### config.mk
export PLATFORM = ihp-sg13g2
export DESIGN_NAME = up_down_counter
export DESIGN_NICKNAME = d
export VERILOG_FILES = /design/src/rtl/up_down_counter.sv
export SDC_FILE = /design/constraint.sdc
export NUM_CORES = 1
export LEC_CHECK = 0
export ABC_AREA = 1
export BUFFER_PORTS_ARGS = -buffer_cell sg13g2_buf_4
export CORE_AREA = 18 18 81 84
export DETAILED_ROUTE_END_ITERATION = 10
export DIE_AREA = 0 0 99 102
export GPL_ROUTABILITY_DRIVEN = 0
export REMOVE_ABC_BUFFERS = 1
export SLEW_MARGIN = 10
export SYNTH_ARGS = -nofsm -noshare
export SYNTH_HDL_FRONTEND = slang
export SYNTH_SLANG_ARGS = --single-unit
### constraint.sdc
create_clock -name clk -period 2 [get_ports clk]
set_clock_uncertainty 0.15 [all_clocks]
set_input_delay 0.1 -clock clk [delete_from_list [all_inputs] [get_ports clk]]
set_output_delay 0.1 -clock clk [all_outputs]
set_load 0.005 [all_outputs]
### src/rtl/up_down_counter.sv
// ============================================================================
// Module      : up_down_counter
// Description : WIDTH-bit up/down counter with enable and synchronous parallel
//               load, plus an optional terminal-count flag (macro UDC_TC_EN).
// Revision    : 1.0 - initial release
// ============================================================================
`default_nettype none

module up_down_counter #(
  parameter int WIDTH = 4
) (
  input  logic             clk,
  input  logic             reset,
  input  logic             en,
  input  logic             load,
  input  logic             mode,
  input  logic [WIDTH-1:0] Din,
`ifdef UDC_TC_EN
  output logic             tc,
`endif
  output logic [WIDTH-1:0] Qout
);

  localparam logic [WIDTH-1:0] c_one = {{(WIDTH-1){1'b0}}, 1'b1};

  logic [WIDTH-1:0] r_count;
  logic [WIDTH-1:0] w_next;

  // Load takes precedence over counting; en gates both at the register.
  always_comb begin
    w_next = r_count;
    if (load) begin
      w_next = Din;
    end else if (mode) begin
      w_next = r_count - c_one;
    end else begin
      w_next = r_count + c_one;
    end
  end

  always_ff @(posedge clk or posedge reset) begin
    if (reset) begin
      r_count <= '0;
    end else if (en) begin
      r_count <= w_next;
    end
  end

  assign Qout = r_count;

`ifdef UDC_TC_EN
  // Flags the edge on which a count would wrap; masked while reset holds Qout=0.
  assign tc = ~reset & en & ~load & (mode ? (r_count == '0) : (&r_count));
`endif

endmodule

`default_nettype wire

### ihp-sg13g2_excerpts/config.mk
# From ihp-sg13g2/config.mk (excerpt)
# A value set with ?= is a default, which the design's own settings replace.
export DONT_USE_CELLS += \
sg13g2_lgcp_1 \
sg13g2_sighold \
sg13g2_slgcp_1 \
sg13g2_dfrbp_2
export IO_PLACER_V ?= Metal2
export IO_PLACER_H ?= Metal3
export MIN_ROUTING_LAYER    ?= Metal2
export MAX_ROUTING_LAYER    ?= Metal5
### ihp-sg13g2_excerpts/tech.lef
# From ihp-sg13g2/lef/sg13g2_tech.lef (excerpt)
LAYER Metal1
  TYPE ROUTING ;
  DIRECTION HORIZONTAL ;
  PITCH 0.42 ;
  WIDTH 0.16 ;
END Metal1
LAYER Metal2
  TYPE ROUTING ;
  DIRECTION VERTICAL ;
  PITCH 0.48 ;
  WIDTH 0.20 ;
END Metal2
LAYER Metal3
  TYPE ROUTING ;
  DIRECTION HORIZONTAL ;
  PITCH 0.42 ;
  WIDTH 0.20 ;
END Metal3
LAYER Metal4
  TYPE ROUTING ;
  DIRECTION VERTICAL ;
  PITCH 0.48 ;
  WIDTH 0.20 ;
END Metal4
LAYER Metal5
  TYPE ROUTING ;
  DIRECTION HORIZONTAL ;
  PITCH 0.42 ;
  WIDTH 0.20 ;
END Metal5
# From ihp-sg13g2/lef/sg13g2_stdcell.lef (excerpt)
SITE CoreSite
  CLASS CORE ;
  SIZE 0.48 BY 3.78 ;
END CoreSite
### ihp-sg13g2_excerpts/setRC.tcl
# From ihp-sg13g2/setRC.tcl (excerpt)
# kohm/um and pF/um, for estimates until the routed wires are extracted.
set_layer_rc -layer Metal2 -resistance 2.53519E-03 -capacitance 1.69121E-04
set_layer_rc -layer Metal3 -resistance 1.54329E-03 -capacitance 1.82832E-04
set_layer_rc -layer Metal4 -resistance 6.31424E-04 -capacitance 1.66454E-04
set_layer_rc -layer Metal5 -resistance 6.84051E-04 -capacitance 8.57431E-05
set_wire_rc -signal -resistance 2.07259E-03 -capacitance 1.73072E-04
set_wire_rc -clock -resistance 2.48603E-03 -capacitance 1.44812E-04
### ihp-sg13g2_excerpts/cells.lib
/* An excerpt, not the whole library; the values are those that the flow read. It holds, for a
   selection of cell families, the type with the most instances after synthesis (run 1). Some cells
   of the worst setup path after layout (run 1) are included. Delay tables are given for some arcs
   of that path, cut to the rows and columns near its slews and loads. Where several tables fit an
   arc's edges, the slowest sets its delay; tables that set no delay on this path are left out.
   Everything else is left out. */
/* ihp-sg13g2/lib/sg13g2_stdcell_typ_1p20V_25C.lib */
library (sg13g2_stdcell_typ_1p20V_25C) {
  delay_model : table_lookup;
  capacitive_load_unit (1,pf);
  leakage_power_unit : "1pW";
  time_unit : "1ns";
  voltage_unit : "1V";
  nom_temperature : 25;
  nom_voltage : 1.2;
  operating_conditions (sg13g2_stdcell_typ_1p20V_25C) {
    process : 1;
    temperature : 25;
    voltage : 1.2;
  }
  lu_table_template (TIMING_DELAY_7x7ds1) {
    variable_1 : input_net_transition;
    variable_2 : total_output_net_capacitance;
  }
  cell (sg13g2_a21oi_1) {
    area : 9.072;
    pin (Y) {
      direction : "output";
      function : "!((A1*A2)+B1)";
      timing () {
        related_pin : "A1";
        timing_sense : negative_unate;
        timing_type : combinational;
        cell_rise (TIMING_DELAY_7x7ds1) {
          index_1 ("0.0186, 0.0966, 0.174");
          index_2 ("0.001, 0.0234");
          values ( \
            "0.0469102, 0.178703", \
            "0.0726478, 0.211162", \
            "0.0867366, 0.238452" \
          );
        }
      }
    }
    pin (A1) {
      direction : "input";
      capacitance : 0.00301392;
    }
    pin (A2) {
      direction : "input";
      capacitance : 0.00304949;
    }
    pin (B1) {
      direction : "input";
      capacitance : 0.00287829;
    }
  }
  cell (sg13g2_dfrbpq_1) {
    area : 48.9888;
    cell_leakage_power : 510.516;
    pin (Q) {
      direction : "output";
      function : "IQ";
      timing () {
        related_pin : "CLK";
        timing_sense : non_unate;
        timing_type : rising_edge;
        cell_rise (TIMING_DELAY_7x7ds1) {
          index_1 ("0.0186, 0.0966");
          index_2 ("0.0234, 0.039");
          values ( \
            "0.221556, 0.264872", \
            "0.259702, 0.303134" \
          );
        }
      }
    }
    pin (CLK) {
      direction : "input";
      capacitance : 0.00276968;
    }
    pin (D) {
      direction : "input";
      capacitance : 0.00141962;
    }
    pin (RESET_B) {
      direction : "input";
      capacitance : 0.00508666;
    }
    ff (IQ,IQN) {
      clear : "RESET_B'";
      clocked_on : "CLK";
      next_state : "D";
    }
  }
  cell (sg13g2_inv_1) {
    area : 5.4432;
    cell_leakage_power : 63.0032;
    pin (Y) {
      direction : "output";
      function : "!(A)";
    }
    pin (A) {
      direction : "input";
      capacitance : 0.00286745;
    }
  }
  cell (sg13g2_nand2_1) {
    area : 7.2576;
    cell_leakage_power : 81.2456;
    pin (Y) {
      direction : "output";
      function : "!(A*B)";
    }
    pin (A) {
      direction : "input";
      capacitance : 0.00288593;
    }
    pin (B) {
      direction : "input";
      capacitance : 0.00297812;
    }
  }
  cell (sg13g2_nand2b_1) {
    area : 9.072;
    pin (Y) {
      direction : "output";
      function : "!(!A_N*B)";
      timing () {
        related_pin : "B";
        timing_sense : negative_unate;
        timing_type : combinational;
        cell_fall (TIMING_DELAY_7x7ds1) {
          index_1 ("0.0186, 0.0966");
          index_2 ("0.001, 0.0234, 0.039");
          values ( \
            "0.0378554, 0.132506, 0.196462", \
            "0.0611691, 0.167966, 0.232847" \
          );
        }
      }
    }
    pin (A_N) {
      direction : "input";
      capacitance : 0.00224218;
    }
    pin (B) {
      direction : "input";
      capacitance : 0.00302537;
    }
  }
  cell (sg13g2_xor2_1) {
    area : 14.5152;
    cell_leakage_power : 184.817;
    pin (X) {
      direction : "output";
      function : "(A^B)";
      timing () {
        related_pin : "A";
        timing_sense : positive_unate;
        timing_type : combinational;
        when : "!B";
        cell_rise (TIMING_DELAY_7x7ds1) {
          index_1 ("0.0186, 0.0966, 0.174, 0.3294");
          index_2 ("0.001, 0.0234, 0.039");
          values ( \
            "0.0718354, 0.20564, 0.296091", \
            "0.108702, 0.241829, 0.332504", \
            "0.133612, 0.266107, 0.356604", \
            "0.170334, 0.302101, 0.392365" \
          );
        }
      }
    }
    pin (A) {
      direction : "input";
      capacitance : 0.00574527;
    }
    pin (B) {
      direction : "input";
      capacitance : 0.00513561;
    }
  }
}
=== Cells and area after synthesis (run 1), for the excerpt's cell types ===
{| class="wikitable"
|+ Instances and area
! cell !! number !! area (um2)
|-
| nand2_1 || 11 || 79.8
|-
| inv_1 || 6 || 32.7
|-
| dfrbpq_1 || 4 || 196.0
|-
| xor2_1 || 3 || 43.5
|-
| a21oi_1 || 3 || 27.2
|-
| nand2b_1 || 2 || 18.1
|-
| other types (8) || 14 || 137.9
|-
| all cells || 43 || 535.2
|}

=== Slew, load and delay along the final worst setup path (run 1) ===
With extracted wires. A load is pins plus wire; the timer also models wire resistance, so a delay can differ from the table's value at that load.

* Kind: register to register
* Clock arrival at the launching flip-flop: 0.1371 ns

{| class="wikitable"
|+ Arcs
! cell !! arc !! edge in and out !! input wire delay (ns) !! input slew (ns) !! fanout !! load (pF) !! arc delay (ns) !! arrival at the output (ns)
|-
| dfrbpq_1 || CLK to Q || rise to rise || 0.0000 || 0.0290 || 6 || 0.0320 || 0.2503 || 0.3874
|-
| xor2_1 || A to X || rise to rise || 0.0005 || 0.1353 || 1 || 0.0039 || 0.1382 || 0.5261
|-
| nand2_1 || A to Y || rise to fall || 0.0000 || 0.0678 || 3 || 0.0114 || 0.0934 || 0.6196
|-
| a21oi_1 || A1 to Y || fall to rise || 0.0001 || 0.0808 || 1 || 0.0044 || 0.0880 || 0.7076
|-
| nand3b_1 || A_N to Y || rise to rise || 0.0000 || 0.0753 || 1 || 0.0039 || 0.0876 || 0.7953
|-
| nand2b_1 || B to Y || rise to fall || 0.0000 || 0.0450 || 1 || 0.0061 || 0.0681 || 0.8635
|-
| nand2_1 || A to Y || fall to rise || 0.0001 || 0.0500 || 1 || 0.0033 || 0.0385 || 0.9020
|}

* Arrival: 0.9021 ns
* Required time: 1.8730 ns
* Path slack: 0.9709 ns

==> impl_metrics.toml, run 1 <==
[yosys]
synth_cells = 43
yosys.area.top_type_share_pct = 36.6
ys_ff_latch = 4
syn_area_sq_um = 535
yosysUniqueCellTypes = 14
ys_seq_area_share_pct = 36.6
synth_warnings = 1
yosysTopAreaCell = "dfrbpq_1"
avgSynthCellArea_sq_um = 12.4
synthTopCellsByArea = "dfrbpq_1 37%, nand2_1 15%, nand3_1 8.5%"

[layout]
drive_above_1_share_pct = 29.3
nets = 69
multiInputGateArea_sq_um = 299
diodes = 0
fill_cells = 300
largest_reg_flops = 4
syn_to_final_growth_pct = 37.6
fin_util_pct = 18.4
register_area_sq_um = 196
final_common_cell = "buf_4"
final_cell_mix = "12 x buf_4, 11 x nand2_1, 6 x inv_1"
finish.instance_area_sq_um = 737

[die]
taps = 0
start_util_pct = 13.3
die_x_um = 99
rows = 17
dieArea_sq_mm = 0.0101
core_area_sq_mm = 0.00401
num_io_pins = 13
die_h_um = 102

[global_route]
grt.overflow.total = 0
grt_pass1_wl_mm = 1.99
grt_use_total_pct = 1.96
grt_start_max_net_pins = 7
first_global_vias = 296
antenna_found_initial = 0

[power_and_ir_drop]
fin_total_pwr_mw = 0.247
p_per_area_mw_per_mm2 = 335
leakage_nw = 208
ir_drop_v = 0.00126

[route]
dr.first_iter.drc_count = 31
vias = 280
routed_via_density = 4.83
drc = 0
wl_per_cell_um = 20.8
metal2_length_um = 832
ant_nets = 0
wl_metal3_um = 367
firstDrtPassIters = 4
wl_metal4_um = 5
wl_mm = 1.21

[worst_setup_path]
required_ns = 1.87
worstSetupEndpointType = "flop"
setup.worst_path.class = "reg2reg"
worst-path-max-fanout = 6
cp-start-kind = "flop"
crit_arrival_ns = 0.90

[run]
maxCapViolations = 0

[timing]
hold_viol = 1
period_needed_ns = 1.03
fin_tns_setup_ns = 0
clock.fmax_ghz = 0.972
tightest_slew_ns = 0.158
rsz0062_at_grt = "false"
maxSlewHeadroom_pct = 93.7
min_period_over_period_pct = 51.5
hold_ws_ns = -0.00353
setup_viol = 0
drv_fanout = 0
final_max_slew_viol_count = 0

[clocking]
cts_tree = "done"
cts_root_buf = "buf_2"
clk_path_buf_depth = 2
cts_resized = 0
clk_latency_ns = 0.14
cts_setup_buffers = 0
path_clk_slew_ns = 0.03
cts_buffers = 3
h-tree-depth = 1
ctsHoldBuffers = 0
cts_sinks = 4

[run_status]
status = "complete, but fails checks"
failed_checks = "hold timing"

[placement]
io_buffers = 12
place_hpwl_mm = 1.04
dpl-instance-area_sq_um = 709

[hold_path]
min_path_type = "in2reg"
## logic make-up after synthesis
kind of cell,share of synthesized area (%)
flip-flops,36.6
AO/OA/AOI/OAI,12.2
AND/OR/NAND/NOR,32.9
XOR/XNOR,10.8
buffers and inverters,7.46
## worst paths after layout
| kind | slack, ns | from | cells past startpoint | end |
|---|---|---|---|---|
| max in group asynchronous | 1.61 | reset | 2 | Qout[0]$_DFFE_PP0P_ |
| max reg2reg | 0.97 | Qout[1]$_DFFE_PP0P_ | 6 | Qout[2]$_DFFE_PP0P_ |
| min | -0.004 | en | 2 | Qout[0]$_DFFE_PP0P_ |
| min in group asynchronous | 0.07 | reset | 2 | Qout[2]$_DFFE_PP0P_ |
| max | 0.97 | Qout[1]$_DFFE_PP0P_ | 6 | Qout[2]$_DFFE_PP0P_ |
| min reg2reg | 0.19 | Qout[2]$_DFFE_PP0P_ | 2 | Qout[2]$_DFFE_PP0P_ |
## cells in the mapped netlist
cell type and n:
inv_2 1, inv_1 6, nand2b_1 2, nand2_2 1, dfrbpq_1 4, xor2_1 3
a22oi_1 1, nand3_1 5, xnor2_1 1, a21oi_1 3, o21ai_1 3, nand2_1 11
nand3b_1 1, nor2b_1 1
## where the power goes
| part | internal, mW | switching [mW] |
|---|---|---|
| sequential | 0.121 | 0.00912 |
| combinational | 0.0371 | 0.0294 |
| clock | 0.0292 | 0.0206 |
## area by class of cell
type	count	area share, %
multi-input combinational	32	40.6
sequential	4	26.6
timing repair buffer	12	23.6
inverter	7	5.42
clock buffer	3	3.69
## through the flow
| stage | instances | setup slack, ns | hold WS [ns] |
|---|---|---|---|
| after global placement | 55 | 1.01 | 0.138 |
| final | 58 | 0.971 | -0.00353 |
| after global routing | 58 | 0.844 | 0.00971 |
| after detailed placement | 55 | 0.975 | 0.144 |
| after floorplan | 43 | 1.08 | 0.0313 |
| after CTS | 58 | 0.959 | 0.000385 |
## layer usage
layer	GRT usage (%)	part of all wire, %	vias to the layer above
Metal4	0	0.41	0
Metal1	-	-	170
Metal5	0	0	-
Metal2	5.74	69	108
Metal3	2.45	30	2
## worst max-delay path, stage by stage, from the launching register on
cell,delay (ns)
dfrbpq_1,0.25
xor2_1,0.14
nand2_1,0.09
a21oi_1,0.09
nand3b_1,0.09
nand2b_1,0.07
nand2_1,0.04
Power figures use the tool's default switching activity.
==> inputs of run 2 (changes only) <==
--- a/config.mk
+++ b/config.mk
@@ -5,7 +5,7 @@
 export SDC_FILE = /design/constraint.sdc
 export NUM_CORES = 1
 export LEC_CHECK = 0
-export ABC_AREA = 1
+export ABC_AREA = 0
 export BUFFER_PORTS_ARGS = -buffer_cell sg13g2_buf_4
 export CORE_AREA = 18 18 81 84
 export DETAILED_ROUTE_END_ITERATION = 10
==> constraint.sdc (replaced) <==
create_clock -name clk -period 0.97 [get_ports clk]
set_clock_uncertainty 0.15 [all_clocks]
set_input_delay 0.0485 -clock clk [delete_from_list [all_inputs] [get_ports clk]]
set_output_delay 0.0485 -clock clk [all_outputs]
set_load 0.005 [all_outputs]
==> run 2 against run 1 <==
Compared with the run above: the run now ends clean; register-to-register slack worse by 0.90 ns; area after synthesis fell by 5.4%; critical endpoint unchanged; highest routed layer unchanged; die area did not move.
==> impl_metrics.toml, run 2 <==
[clocking]
clk_latency_ns = 0.14
cts_sinks = 4
clk_path_buf_depth = 2
cts_buffers = 3
h-tree-depth = 1
cts_tree = "done"
cts_setup_buffers = 0
path_clk_slew_ns = 0.03
cts_root_buf = "buf_2"

[power_and_ir_drop]
p_per_area_mw_per_mm2 = 661
clockPowerShare_pct = 18.8
p_seq_share_pct = 51.8
p_int_mw = 0.431
power.switching_mw = 0.120
ir_drop_v = 0.00279
share_comb_of_total_power_pct = 29.4
switching_share_pct = 21.8
leakage_nw = 203

[placement]
dp_cells = 49
place_hpwl_mm = 1.02
io_buffers = 12

[die]
start_util_pct = 12.6
die_h_um = 102
die_x_um = 99
rows = 17
taps = 0
dieArea_sq_mm = 0.0101
core_area_sq_mm = 0.00401
num_io_pins = 13

[route]
drc = 0
routed_via_density = 5.22
vias = 303
metal2_length_um = 593
wl_mm = 1.22
highest_layer = "Metal4"
firstDrtPassIters = 2
wl_metal4_um = 3
wl_metal3_um = 622
wl_per_cell_um = 21.0
ant_nets = 0
dr.first_iter.drc_count = 11

[worst_setup_path]
slowest_stage = "dlygate4sd3_1"
cp-start-kind = "primary input"
crit_chain = "dlygate4sd3_1 -> buf_8 -> nor2b_2 -> nand2b_1 -> mux2_1 -> nand3_1"
setup.worst_path.class = "in2reg"
path_buf_inv = 2
path_delay_family = "buffers and inverters"
crit_arrival_ns = 0.80
slowest_delay_ns = 0.37
required_ns = 0.84
worstSetupEndpointType = "flop"
worst-path-max-fanout = 8

[timing]
rsz0062_at_grt = "false"
tightest_slew_ns = 0.126
final_max_slew_viol_count = 0
drv_fanout = 0
setup_viol = 0
min_period_over_period_pct = 96.2
maxSlewHeadroom_pct = 95.0
hold_viol = 0
fin_tns_setup_ns = 0
period_needed_ns = 0.933
hold_ws_ns = 0.0350
clock.fmax_ghz = 1.07

[global_route]
antenna_found_initial = 0
first_global_vias = 354
grt_pass1_wl_mm = 2.10
grt_use_total_pct = 1.98
grt_start_max_net_pins = 9
grt.overflow.total = 0

[layout]
syn_to_final_growth_pct = 64.9
largest_reg_flops = 4
fin_cells = 58
diodes = 0
final_common_cell = "buf_4"
fin_util_pct = 20.8
final_cell_mix = "11 x buf_4, 6 x dlygate4sd3_1, 4 x nor2_1"
drive_above_1_share_pct = 34.5
nets = 69

[run_status]
status = "finished clean"

[yosys]
yosys.area.top_type_share_pct = 38.7
avgSynthCellArea_sq_um = 14.5
synthTopCellsByArea = "dfrbpq_1 39%, mux2_1 7.2%, a22oi_1 6.4%"
yosysTopAreaCell = "dfrbpq_1"
synth_ff_type = "dfrbpq_1"
syn_area_sq_um = 506
synth_warnings = 1
yosysUniqueCellTypes = 17
ys_seq_area_share_pct = 38.7
ys_ff_latch = 4
synth_cells = 35
synth_common_cells = "4 x dfrbpq_1, 4 x nor2_1, 3 x a22oi_1, 3 x nand2b_1, 3 x nand3_1"

[run]
maxCapViolations = 0

[hold_path]
min_path_type = "in2reg"
[run 2: what timing repair did]
action / 4_1_cts / 5_1_grt
hold endpoints to repair: 4 / 0
endpoints found under the setup margin: 0 / 2
gates resized for setup: 0 / 4
hold buffers: 6 / 0
[run 2: logic make-up after synthesis]
kind of cell	share of synthesized area, %
flip-flops	38.7
multiplexers	7.17
AO/OA/AOI/OAI	13.6
buffers and inverters	3.94
XOR/XNOR	2.87
AND/OR/NAND/NOR	33.7
[run 2: worst paths after layout]
path,from,to,slack (ns),depth (start not counted)
max,en,Qout[2]$_DFFE_PP0P_,0.04,6
min,load,Qout[1]$_DFFE_PP0P_,0.03,4
max reg2reg,Qout[0]$_DFFE_PP0P_,Qout[3]$_DFFE_PP0P_,0.07,4
min reg2reg,Qout[1]$_DFFE_PP0P_,Qout[1]$_DFFE_PP0P_,0.17,2
max in group asynchronous,reset,Qout[2]$_DFFE_PP0P_,0.60,2
min in group asynchronous,reset,Qout[0]$_DFFE_PP0P_,0.04,2
[run 2: layout make-up]
type / instances / area, sq um
fillers: 295 / 3180
repair buffers: 21 / 303
multi-input cells: 28 / 294
flip-flops and latches: 4 / 200
clock buffers: 3 / 27.2
inverters: 2 / 10.9
[run 2: stage by stage]
stage | area [sq um] | setup slack [ns] | total power [mW]
floorplan | 497 | 0.0626 | 0.347
global placement | 693 | 0.0578 | 0.426
detailed placement | 693 | 0.0503 | 0.430
CTS | 818 | 0.0111 | 0.551
global route | 835 | 0.00190 | 0.584
finish | 835 | 0.0366 | 0.551
[run 2: power by group through the flow]
stage / clock, mW / combinational (mW) / sequential (mW)
after CTS: 0.107 / 0.162 / 0.282
after detailed placement: 0 / 0.146 / 0.284
after global placement: 0 / 0.144 / 0.282
after floorplan: 0 / 0.0627 / 0.284
after global routing: 0.114 / 0.180 / 0.290
final: 0.103 / 0.162 / 0.286
[run 2: worst reg2reg max path, stage delays in order (launching register included)]
cell      delay, ns
dfrbpq_2       0.20
nor2b_2        0.12
a22oi_1        0.10
or4_1          0.17
nand3_1        0.04
[run 2: layer usage]
layer	GRT usage, %	up-vias
Metal5	0	-
Metal4	0	0
Metal3	3.75	2
Metal2	4.18	129
Metal1	-	172
